--- src/rtl/signal_monitor_multi_if.sv ---
// Sensor-side bus for signal_monitor_multi:
// two channels, mode/ack in; status, control and alarm out.
interface signal_monitor_multi_if #(
  parameter int WIDTH = 4,
  parameter int CNT_W = 8
);
  logic [WIDTH-1:0] signal_a;
  logic [WIDTH-1:0] signal_b;
  logic [1:0]       mode_select;
  logic             alarm_ack;
  logic [2:0]       status_leds;
  logic [WIDTH-1:0] control_out;
  logic             alarm;
  logic [CNT_W-1:0] event_count;

  modport master (
    output signal_a,
    output signal_b,
    output mode_select,
    output alarm_ack,
    input  status_leds,
    input  control_out,
    input  alarm,
    input  event_count
  );

  modport slave (
    input  signal_a,
    input  signal_b,
    input  mode_select,
    input  alarm_ack,
    output status_leds,
    output control_out,
    output alarm,
    output event_count
  );
endinterface

--- src/rtl/signal_monitor_multi.sv ---
// Two-channel signal monitor: compare/sum/ramp/watch modes,
// persistence-qualified alarm with ack and saturating event counter.
module signal_monitor_multi #(
  parameter int WIDTH  = 4,
  parameter int THRESH = 3,
  parameter int HOLD   = 4,
  parameter int CNT_W  = 8
) (
  input logic clk,
  input logic reset,
  signal_monitor_multi_if.slave bus
);

  typedef enum logic [1:0] {
    IDLE  = 2'd0,
    ARMED = 2'd1,
    ALARM = 2'd2
  } state_t;

  localparam logic [WIDTH-1:0] TH     = WIDTH'(THRESH);
  localparam logic [8:0]       HOLD_V = 9'(HOLD);
  localparam logic [CNT_W-1:0] CMAX   = '1;

  state_t           state, state_n;
  logic [7:0]       pcnt, pcnt_n;
  logic [WIDTH-1:0] ramp;
  logic [WIDTH-1:0] a, b, diff;
  logic [WIDTH:0]   sum;
  logic             over, watch;
  logic [WIDTH-1:0] ctrl_n, ctrl_q;
  logic [2:0]       leds_n, leds_q;
  logic [CNT_W-1:0] evt_q;

  assign a     = bus.signal_a;
  assign b     = bus.signal_b;
  assign diff  = (a > b) ? a - b : b - a;
  assign over  = diff > TH;
  assign watch = bus.mode_select == 2'b11;
  assign sum   = {1'b0, a} + {1'b0, b};

  always_comb begin
    state_n = state;
    pcnt_n  = pcnt;
    case (state)
      IDLE: begin
        if (watch && over) begin
          pcnt_n  = 8'd1;
          state_n = (HOLD == 1) ? ALARM : ARMED;
        end else begin
          pcnt_n = 8'd0;
        end
      end
      ARMED: begin
        if (watch && over) begin
          if ({1'b0, pcnt} + 9'd1 == HOLD_V) begin
            state_n = ALARM;
            pcnt_n  = 8'd0;
          end else begin
            pcnt_n = pcnt + 8'd1;
          end
        end else begin
          state_n = IDLE;
          pcnt_n  = 8'd0;
        end
      end
      ALARM: begin
        // ack returns to IDLE only; re-qualification starts next edge
        if (bus.alarm_ack) begin
          state_n = IDLE;
          pcnt_n  = 8'd0;
        end
      end
      default: begin
        state_n = IDLE;
        pcnt_n  = 8'd0;
      end
    endcase
  end

  always_comb begin
    ctrl_n = '0;
    leds_n = 3'b000;
    unique case (bus.mode_select)
      2'b00: begin
        ctrl_n = (a > b) ? a : b;
        leds_n = {a > b, a == b, a < b};
      end
      2'b01: begin
        ctrl_n = sum[WIDTH-1:0];
        leds_n = {sum[WIDTH], sum[WIDTH-1:0] == '0, sum[WIDTH-1]};
      end
      2'b10: begin
        ctrl_n = ramp;
        leds_n = {&ramp, ramp == '0, ramp[0]};
      end
      2'b11: begin
        ctrl_n = diff;
        leds_n = {state_n == ALARM, state_n == ARMED, over};
      end
      default: begin
        ctrl_n = '0;
        leds_n = 3'b000;
      end
    endcase
  end

  always_ff @(posedge clk or negedge reset) begin
    if (!reset) begin
      state  <= IDLE;
      pcnt   <= 8'd0;
      ramp   <= '0;
      ctrl_q <= '0;
      leds_q <= 3'b000;
      evt_q  <= '0;
    end else begin
      state  <= state_n;
      pcnt   <= pcnt_n;
      ramp   <= (bus.mode_select == 2'b10) ? ramp + WIDTH'(1) : '0;
      ctrl_q <= ctrl_n;
      leds_q <= leds_n;
      if (state != ALARM && state_n == ALARM && evt_q != CMAX)
        evt_q <= evt_q + CNT_W'(1);
    end
  end

  assign bus.status_leds = leds_q;
  assign bus.control_out = ctrl_q;
  assign bus.alarm       = (state == ALARM);
  assign bus.event_count = evt_q;

endmodule

--- src/flat_wrapper.sv ---
// flat-port wrapper written by rule: the top's interface ports become plain ports
module signal_monitor_multi_flat 
#(
  parameter int WIDTH  = 4,
  parameter int THRESH = 3,
  parameter int HOLD   = 4,
  parameter int CNT_W  = 8
)
  (clk, reset, bus_signal_a, bus_signal_b, bus_mode_select, bus_alarm_ack, bus_status_leds, bus_control_out, bus_alarm, bus_event_count);
  signal_monitor_multi_if #(.WIDTH(WIDTH), .CNT_W(CNT_W)) bus_i ();
  input logic clk;
  input logic reset;
  input wire logic [$bits(bus_i.signal_a)-1:0] bus_signal_a;
  input wire logic [$bits(bus_i.signal_b)-1:0] bus_signal_b;
  input wire logic [$bits(bus_i.mode_select)-1:0] bus_mode_select;
  input wire logic [$bits(bus_i.alarm_ack)-1:0] bus_alarm_ack;
  output wire logic [$bits(bus_i.status_leds)-1:0] bus_status_leds;
  output wire logic [$bits(bus_i.control_out)-1:0] bus_control_out;
  output wire logic [$bits(bus_i.alarm)-1:0] bus_alarm;
  output wire logic [$bits(bus_i.event_count)-1:0] bus_event_count;
  assign bus_i.signal_a = bus_signal_a;
  assign bus_i.signal_b = bus_signal_b;
  assign bus_i.mode_select = bus_mode_select;
  assign bus_i.alarm_ack = bus_alarm_ack;
  assign bus_status_leds = bus_i.status_leds;
  assign bus_control_out = bus_i.control_out;
  assign bus_alarm = bus_i.alarm;
  assign bus_event_count = bus_i.event_count;
  signal_monitor_multi #(.WIDTH(WIDTH), .THRESH(THRESH), .HOLD(HOLD), .CNT_W(CNT_W)) u_core (.clk(clk), .reset(reset), .bus(bus_i));
endmodule
--- config.mk ---
export PLATFORM = asap7
export DESIGN_NAME = signal_monitor_multi_flat
export DESIGN_NICKNAME = d
export VERILOG_FILES = /design/src/rtl/signal_monitor_multi_if.sv /design/src/rtl/signal_monitor_multi.sv /design/src/flat_wrapper.sv
export SDC_FILE = /design/constraint.sdc
export NUM_CORES = 1
export LEC_CHECK = 0
export CORE_MARGIN = 0.5
export CORE_UTILIZATION = 40
export CORNER = BC
export DETAILED_ROUTE_END_ITERATION = 16
export DONT_BUFFER_PORTS = 1
export GPL_TIMING_DRIVEN = 0
export PLACE_DENSITY = 0.59
export RECOVER_POWER = 25
export SYNTH_ARGS = -nofsm -noshare
export SYNTH_HDL_FRONTEND = slang
export SYNTH_SLANG_ARGS = --single-unit
--- constraint.sdc ---
# times in ps, capacitances in fF
create_clock -name clk -period 430 [get_ports clk]
set_input_delay 86 -clock clk [delete_from_list [all_inputs] [get_ports clk]]
set_output_delay 86 -clock clk [all_outputs]
set_load 2 [all_outputs]
==> results of run 1 <==
state kept, by name, indices dropped and copies added, names as in the netlist:
register / flops
u_core.bus.event_count: 8
u_core.pcnt: 8
u_core.bus.control_out: 4
u_core.ramp: 4
u_core.bus.status_leds: 3
u_core.state: 2
per-stage QoR:
step	std cells	area, um^2	power [uW]
after floorplan	247	30.3	134
after global placement	309	32.1	139
after detailed placement	309	32.1	139
after CTS	316	32.8	200
after global routing	316	32.8	206
final	316	32.8	198
cell usage after synthesis, drive strengths merged (2+ instances only):
library cell	instances
AND2	16
AND3	15
AND4	9
AO21	13
AO22	2
AO221	5
AO32	3
AOI21	2
BUF	6
DFFASRHQN	29
FA	3
INV	40
NAND2	9
NOR2	11
OA21	4
OA211	3
OAI21	5
OAI22	2
OR2	6
OR3	11
OR4	2
XNOR2	10
XOR2	5
worst register-to-register path, stage delays in order, from the launching register on:
cell	delay (ps)
DFFASRHQNx1	54
AND3x1	34
OR4x1	39
OR3x1	31
OR3x1	27
XOR2x2	26
AND2x2	14
worst max path at each step:
stage                               start                         end  slack, ps  cells after the start
after floorplan           bus_signal_b[0]  u_core.pcnt[2]$_DFFE_PN0P_        122                     11
after global placement    bus_signal_b[0]  u_core.pcnt[2]$_DFFE_PN0P_        109                     11
after detailed placement  bus_signal_b[0]  u_core.pcnt[2]$_DFFE_PN0P_        109                     11
after CTS                 bus_signal_b[0]  u_core.pcnt[2]$_DFFE_PN0P_        147                     11
after global routing      bus_signal_b[0]  u_core.pcnt[2]$_DFFE_PN0P_        142                     11
final                     bus_signal_b[0]  u_core.pcnt[2]$_DFFE_PN0P_        145                     11
per-layer routing:
metal / vias up / routed length (um) / GRT usage (%)
M2: 1100 / 205 / 17.8
M6: 0 / 0 / 0
M1: 766 / - / -
M4: 22 / 35 / 2.25
M3: 81 / 226 / 12.9
M5: 0 / 16 / 1.92
M7: - / 0 / 0
area by class of cell:
cell class              count  area, um^2
inverters                  40        1.76
multi-input cells         143        15.6
clock buffers               7       0.612
plain buffers               6       0.729
flip-flops and latches     29        11.0
well taps                  62        1.81
fillers                   388        38.2
tie cells                  29        1.27
report_power, final:
part | internal (uW) | total, uW | switching, uW
Sequential | 76.3 | 79.8 | 3.52
Clock | 29.0 | 61.9 | 32.9
Combinational | 25.6 | 56.6 | 31.1
cell families after synthesis:
| group | synth area share [%] |
|---|---|
| XOR/XNOR | 8.31 |
| flip-flops | 37.8 |
| other | 0.150 |
| AO/OA/AOI/OAI | 16.8 |
| adder cells (fa/ha/maj) | 2.55 |
| buffers and inverters | 8.56 |
| AND/OR/NAND/NOR | 25.9 |
==> impl_metrics.csv, run 1 <==
group,metric,value,unit
run_status,outcome,"complete, no violations",
floorplanning,core,71.0,um^2
logic_synthesis,ys_warn_count,1,
critical_path,cp_data_required_time,462,ps
clocking,cts_hold_buf,0,
power,p_per_area,6050,nW/um^2
final_layout,fin_util,46.2,%
logic_synthesis,ys_top_cells_by_area,"DFFASRHQNx1, INVx1, XNOR2x2",
logic_synthesis,yosysTopAreaCellShare,37.8,%
logic_synthesis,ys_ff_latch,29,
clocking,htree_levels,2,
critical_path,cp_num_buf_inv,3,
clocking,root_buffer,"BUFx2",
sta,setup_violations,0,
global_routing,grt_max_degree,30,
job,drv_cap,0,
routing,wl,483,um
logic_synthesis,synth_cell_type_count,37,
sta,finClkSkew,2.75,ps
final_layout,syn2layout_area_growth,12.5,%
critical_path,path_delay_family,"compound AO/OA/AOI/OAI gates",
clocking,clk_pin_slew,20,ps
sta,finalSetupTns,0,ps
critical_path,r2r-start,"u_core.state[0]$_DFF_PN0_",
power,ir_drop,1.37,mV
sta,fin_crit_sh,66.4,%
global_routing,grt_pass1_vias,1759,
clocking,cts_made_buffers,5,
final_layout,drive_above_1_share,25.2,%
floorplanning,die_y,9.53,um
logic_synthesis,syn_area,29.1,um^2
global_routing,overflow,0,
sta,slew_headroom,85.2,%
sta,layout_min_cycle_time,285,ps
critical_path,r2r_slack,194,ps
routing,vias,1969,
placement,io_buffers,0,
clocking,clk_latency,35,ps
final_layout,final_cell_mix,"INVx1, DFFASRHQNx1, TIEHIx1, AND2x2, AND3x1",
final_layout,final_nets,270,
routing,dr.pass1.iters,2,
sta,final_max_slew_viol_count,0,
critical_path,max_stage_delay,32,ps
worst_hold_path,hold_class,"input port to async pin",
logic_synthesis,synth_cells,219,
routing,ant_nets,0,
placement,dp_slack,109,ps
critical_path,worstPathCellList,"BUFx6f, XNOR2x1, NAND2x2, OR3x1, OA211x2, BUFx6f, AO32x1, OR3x2, BUFx6f, OA211x2, AO21x2",
global_routing,track_usage,7.10,%
floorplanning,die_w,9.53,um
critical_path,r2r_end,"u_core.pcnt[7]$_DFFE_PN0P_",
clocking,postCtsSetupRepairBufs,0,
critical_path,cp_common_cell,"BUFx6f",
floorplanning,die_area,90.8,um^2
routing,via_per_inst,6.23,
sta,worst_pin_slew,47.3,ps
sta,rsz0062_at_grt,"no",
sta,holdWs,29.3,ps
sta,max_freq,3.50,GHz
routing,drc,0,
logic_synthesis,async_flop_share,100,%
sta,finalHoldViolations,0,
critical_path,slowest_stage,"OR3x2",
floorplanning,rows,31,
critical_path,critical_path.max_fanout,10,
floorplanning,num_io_pins,29,
critical_path,end_kind,"flop",
floorplanning,start_util,41.0,%
placement,dp_hpwl,383,um
final_layout,n_antenna_cell,0,
routing,dr.first_iter.drc_count,31,
sta,setup_slack,145,ps
critical_path,setup.worst_path.class,"input port to flop",
logic_synthesis,avgSynthCellArea,0.133,um^2
clocking,cts_tree,"built",
logic_synthesis,ys.flop_type,"DFFASRHQNx1",
clocking,clock_sinks,29,
critical_path,cp.arrival,317,ps
clocking,cts_resized,0,
power,power.leakage,0.0169,uW
clocking,cts.path.max_buffers,2,
critical_path,start_kind,"input port",
logic_synthesis,synth_top_area_cell,"DFFASRHQNx1",
routing,routedWlPerCell,1.53,um
global_routing,grt_pass1_wl,815,um
final_layout,final_common_cell,"INVx1",
critical_path,r2r_cells,6,
logic_synthesis,synth-seq-area-share,37.8,%
placement,place_congestion,0.534,
(Power assumes the default switching activity.)
==> inputs of run 2 (changes only) <==
- PLACE_DENSITY: 0.59 -> 0.61
- clock period: 430 -> 260 ps (I/O delays scaled with it)
==> run 2 against run 1 <==
Flip-flop and latch count did not move. Global-route usage down 0.066 points. First-iteration DRC count up 65%. Sequential share of layout area fell by 0.64 points. Via count grew 1.2%. Clock-buffer cell count up 1. Clock skew decreased by 0.24 ps. Die area stayed put. Setup slack lost 130 ps. Routed wire length rose by 0.62%. Largest cell class unchanged. Highest routed layer unchanged.
==> impl_metrics.csv, run 2 (synthesis gave the netlist of run 1 again) <==
group,metric,value,unit
global_routing,use_m3,12.8,%
clocking,cts_made_buffers,5,
final_layout,seq_area,11.0,um^2
sta,finClkSkew,2.51,ps
critical_path,critical_path.max_fanout,10,
worst_hold_path,holdPathEnd,"u_core.bus.control_out[0]$_DFF_PN0_",
global_routing,grt.busiest_layer,"M2",
sta,setup_slack,11.5,ps
sta,worst_pin_slew,93.4,ps
global_routing,use_m2,16.9,%
routing,vias,1992,
global_routing,grt_max_degree,30,
final_layout,multi_input_area,15.6,um^2
floorplanning,rows,31,
clocking,root_buffer,"BUFx2",
sta,setup_violations,0,
clocking,clock_sinks,29,
clocking,cts_tree,"built",
sta,layout_min_cycle_time,248,ps
floorplanning,die_area,90.8,um^2
routing,drc,0,
floorplanning,start_util,41.0,%
power,power,375,uW
power,power.internal,256,uW
global_routing,grtUsagem4,2.67,%
routing,dr.first_iter.drc_count,51,
global_routing,grt_pass1_vias,1828,
critical_path,r2r_slack,24,ps
placement,dp_hpwl,374,um
clocking,htree_levels,2,
final_layout,final_nets,271,
run_status,outcome,"complete, no violations",
final_layout,final_cell_mix,"INVx1, DFFASRHQNx1, TIEHIx1, AND2x2, AND3x1",
clocking,clk_latency,36,ps
critical_path,r2r_cells,7,
sta,final_max_slew_viol_count,0,
sta,finalHoldViolations,0,
final_layout,n_antenna_cell,0,
routing,ant_nets,0,
worst_hold_path,hold_class,"input port to flop",
critical_path,slowest_stage,"OR3x2",
final_layout,fillCellCount,388,
global_routing,track_usage,7.03,%
floorplanning,core,71.0,um^2
clocking,cts.path.max_buffers,2,
routing,via_per_inst,6.26,
critical_path,start_kind,"input port",
power,power.leakage,0.0176,uW
global_routing,grt_pass1_wl,807,um
sta,fin_crit_sh,95.6,%
critical_path,r2r_end,"u_core.pcnt[7]$_DFFE_PN0P_",
power,power.switching,119,uW
floorplanning,die_y,9.53,um
placement,dpl.cell_count,309,
final_layout,instances_no_fill,318,
final_layout,drive_above_1_share,25.8,%
power,power_frac_comb,26.2,%
clocking,cts_resized,0,
worst_hold_path,hold_depth,2,
critical_path,setup.worst_path.class,"input port to flop",
routing,wl,486,um
floorplanning,num_io_pins,29,
routing,dr.pass1.iters,2,
clocking,clk_pin_slew,20,ps
power,p_per_area,11200,nW/um^2
critical_path,cp.arrival,280,ps
job,drv_cap,0,
critical_path,r2r-start,"u_core.state[1]$_DFF_PN0_",
placement,dp_slack,-23.9,ps
power,p_clk_share,38.6,%
placement,io_buffers,0,
floorplanning,die_w,9.53,um
routing,routedWlPerCell,1.53,um
sta,slew_headroom,70.8,%
power,ir_drop,2.34,mV
critical_path,end_kind,"flop",
power,p_sw_share,31.7,%
power,seqPwrFrac,35.2,%
placement,place_congestion,0.536,
sta,max_freq,4.02,GHz
final_layout,syn2layout_area_growth,14.7,%
critical_path,worstPathCellList,"BUFx12f, XOR2x2, OR3x1, OA211x2, BUFx6f, AO32x1, OR3x2, BUFx6f, OA211x2, AO21x2",
global_routing,overflow,0,
clocking,postCtsSetupRepairBufs,0,
critical_path,max_stage_delay,32,ps
worst_hold_path,hp-start,"bus_signal_a[0]",
sta,rsz0062_at_grt,"no",
critical_path,cp_data_required_time,292,ps
final_layout,final_common_cell,"INVx1",
## run 2: cell count changes in the layout (fill, tap and decap cells not counted), sizes merged
cell  before  now
BUF       13   15
## run 2: worst max path at each step
stage / from / to / slack, ps / cells after the start
2_1_floorplan: bus_signal_a[2] / u_core.pcnt[2]$_DFFE_PN0P_ / -12 / 10
3_3_place_gp: bus_signal_a[2] / u_core.pcnt[2]$_DFFE_PN0P_ / -26 / 10
3_5_place_dp: bus_signal_a[2] / u_core.pcnt[2]$_DFFE_PN0P_ / -24 / 10
4_1_cts: bus_signal_a[2] / u_core.pcnt[2]$_DFFE_PN0P_ / 14 / 10
5_1_grt: bus_signal_a[2] / u_core.pcnt[2]$_DFFE_PN0P_ / 11 / 10
6_report: bus_signal_a[2] / u_core.pcnt[2]$_DFFE_PN0P_ / 12 / 10
## run 2: critical path: cells and delay by family
family | cells | cell delay [ps]
AO/OA/AOI/OAI | 4 | 97
XOR/XNOR | 1 | 26
AND/OR/NAND/NOR | 2 | 56
buffers and inverters | 3 | 45
## run 2: area by class of cell
type / count / area share [%]
sequential: 29 / 32.9
timing repair buffer: 1 / 0.218
tap: 62 / 5.41
tie: 29 / 3.80
buffer: 6 / 2.88
inverter: 40 / 5.28
multi-input combinational: 143 / 46.7
clock buffer: 8 / 2.84
## run 2: metal layers
metal	vias to the layer above	wire length, um
M5	0	19
M1	769	-
M4	26	36
M2	1110	204
M3	87	226
M6	0	0
M7	-	0
## run 2: what timing repair did
item                                    4_1_cts  5_1_grt
hold buffers                                  1        0
endpoints found under the setup margin        0        0
hold endpoints to repair                     29        0
## run 2: stage by stage
step / TNS, ps / hold WS [ps] / util (%) / cell area [um^2]
4_1_cts: 0 / 25.7 / 47.1 / 33.4
2_1_floorplan: -71.0 / 35.1 / - / 30.6
5_1_grt: 0 / 24.5 / 47.1 / 33.4
3_5_place_dp: -232 / 35.7 / 45.6 / 32.4
3_3_place_gp: -256 / 35.5 / 45.6 / 32.4
6_report: 0 / 26.9 / 47.1 / 33.4
## run 2: power by group through the flow
| stage | registers, uW | clock network (uW) | logic, uW |
|---|---|---|---|
| floorplan | 135 | 0 | 87.3 |
| global placement | 136 | 0 | 94.5 |
| detailed placement | 136 | 0 | 94.6 |
| CTS | 132 | 147 | 98.4 |
| global route | 132 | 151 | 103 |
| finish | 132 | 145 | 98.0 |
==> inputs of run 3 (changes only) <==
- CELL_PAD_IN_SITES_DETAIL_PLACEMENT: default -> 1
- CELL_PAD_IN_SITES_GLOBAL_PLACEMENT: default -> 1
- PLACE_DENSITY: 0.61 -> 0.72
==> run 3 against run 2 <==
Combinational power grew 0.7%. Clock skew grew 0.73 ps. Critical endpoint unchanged. Hold slack lost 1.2 ps. Highest routed layer unchanged.
==> impl_metrics.csv, run 3 (synthesis gave the netlist of run 1 again) <==
group,metric,value,unit
sta,finClkSkew,3.24,ps
critical_path,slowest_stage,"OR3x2",
routing,ant_nets,0,
routing,via_per_inst,6.13,
sta,setup_violations,0,
clocking,cts_made_buffers,5,
sta,finalHoldViolations,0,
routing,drc,0,
power,power.leakage,0.0176,uW
floorplanning,die_area,90.8,um^2
global_routing,track_usage,7.46,%
routing,dr.first_iter.drc_count,51,
final_layout,multi_input_area,15.6,um^2
final_layout,n_antenna_cell,0,
critical_path,cp_data_required_time,294,ps
final_layout,final_nets,271,
clocking,clk_pin_slew,22,ps
floorplanning,die_y,9.53,um
run_status,outcome,"complete, no violations",
critical_path,max_stage_delay,32,ps
sta,holdWs,25.7,ps
routing,top_layer,"M5",
routing,routed-wl-m3,233,um
final_layout,final_cell_area,33.4,um^2
routing,dr.pass1.iters,4,
routing,wl,510,um
final_layout,syn2layout_area_growth,14.6,%
critical_path,end_kind,"flop",
clocking,cts.path.max_buffers,2,
worst_hold_path,hold_class,"input port to async pin",
clocking,clock_sinks,29,
final_layout,final_common_cell,"INVx1",
critical_path,worstPathCellList,"BUFx12f, XOR2x2, OR3x1, OA211x2, BUFx6f, AO32x1, OR3x2, BUFx6f, OA211x2, AO21x2",
final_layout,drive_above_1_share,25.8,%
global_routing,overflow,0,
floorplanning,core,71.0,um^2
sta,max_freq,4.06,GHz
critical_path,critical_path.max_fanout,10,
placement,dp_hpwl,404,um
sta,layout_min_cycle_time,246,ps
floorplanning,start_util,41.0,%
routing,wl_m2,224,um
clocking,root_buffer,"BUFx2",
sta,final_max_slew_viol_count,0,
floorplanning,die_w,9.53,um
sta,fin_crit_sh,94.6,%
sta,worst_pin_slew,92.5,ps
clocking,htree_levels,2,
placement,place_congestion,0.523,
clocking,clk_latency,37,ps
critical_path,startpoint,"bus_signal_a[2]",
critical_path,start_kind,"input port",
floorplanning,rows,31,
critical_path,r2r-start,"u_core.state[0]$_DFF_PN0_",
global_routing,grt_pass1_vias,1884,
power,ir_drop,2.67,mV
power,p_per_area,11200,nW/um^2
routing,routedWlPerCell,1.60,um
final_layout,final_cell_mix,"INVx1, DFFASRHQNx1, TIEHIx1, AND2x2, AND3x1",
global_routing,grt_pass1_wl,856,um
critical_path,cp.arrival,280,ps
routing,dr_wl_m4,31,um
critical_path,setup.worst_path.class,"input port to flop",
final_layout,seq_area,11.0,um^2
floorplanning,num_io_pins,29,
job,drv_cap,0,
final_layout,fillCellCount,491,
placement,placedInstanceArea,32.4,um^2
global_routing,grt_max_degree,30,
placement,io_buffers,0,
routing,vias,1950,
clocking,cts_tree,"built",
sta,rsz0062_at_grt,"no",
sta,slew_headroom,71.1,%
## run 3: changes by cell type in the layout (fill, tap and decap cells not counted)
cell    delta
INVx4      +1
BUFx8      -2
BUFx12     +1
## run 3: report_power, final
part           switching, uW  total (uW)  internal, uW
logic                   54.8        98.7          43.9
registers               5.82         132           126
clock network           63.7         144          79.9
## run 3: metrics by stage
stage / util, % / worst slack [ps] / cells / power, uW / setup TNS [ps]
after global routing: 47.0 / 11.3 / 318 / 387 / 0
after detailed placement: 45.6 / -25.1 / 309 / 231 / -247
after CTS: 47.0 / 15.8 / 318 / 377 / 0
final: 47.0 / 13.9 / 318 / 374 / 0
after floorplan: - / -11.9 / 247 / 222 / -71.0
after global placement: 45.6 / -23.7 / 309 / 231 / -232
## run 3: layout make-up
cell class	instances	area share (%)
Buffer	6	2.88
Sequential cell	29	32.9
Tap cell	62	5.42
Clock buffer	7	2.49
Inverter	40	5.29
Tie cell	29	3.80
Multi-Input combinational cell	143	46.7
Clock inverter	1	0.262
Timing Repair Buffer	1	0.218
## run 3: path summary, 6_finish.rpt
kind / to / slack (ps) / cells after the start
worst max register to register: u_core.pcnt[7]$_DFFE_PN0P_ / 25 / 6
min in group clk: u_core.bus.control_out[0]$_DFF_PN0_ / 27 / 2
worst min register to register: u_core.bus.event_count[6]$_DFFE_PN0P_ / 53 / 1
worst max-delay path: u_core.pcnt[2]$_DFFE_PN0P_ / 14 / 10
max in group asynchronous: u_core.bus.control_out[1]$_DFF_PN0_ / 213 / 1
worst min-delay path: u_core.pcnt[5]$_DFFE_PN0P_ / 26 / 1
## run 3: metal layers
layer  vias to the layer above  GRT usage, %
M1                         768             -
M2                        1083          18.3
M3                          75          13.8
M4                          24          2.16
M5                           0          2.39
M6                           0             0
M7                           -             0
## run 3: repair_timing
action / in CTS / in global routing
hold endpoints to repair: 29 / 0
hold buffers: 1 / 0
setup buffers: 0 / 0
endpoints found under the setup margin: 0 / 0
gates resized for setup: 0 / 0
## run 3: worst max-delay path, delay by kind of cell
family	cells	cell delay (ps)
buf+inv	3	45
simple gates	2	56
xor+xnor	1	27
compound gates	4	97
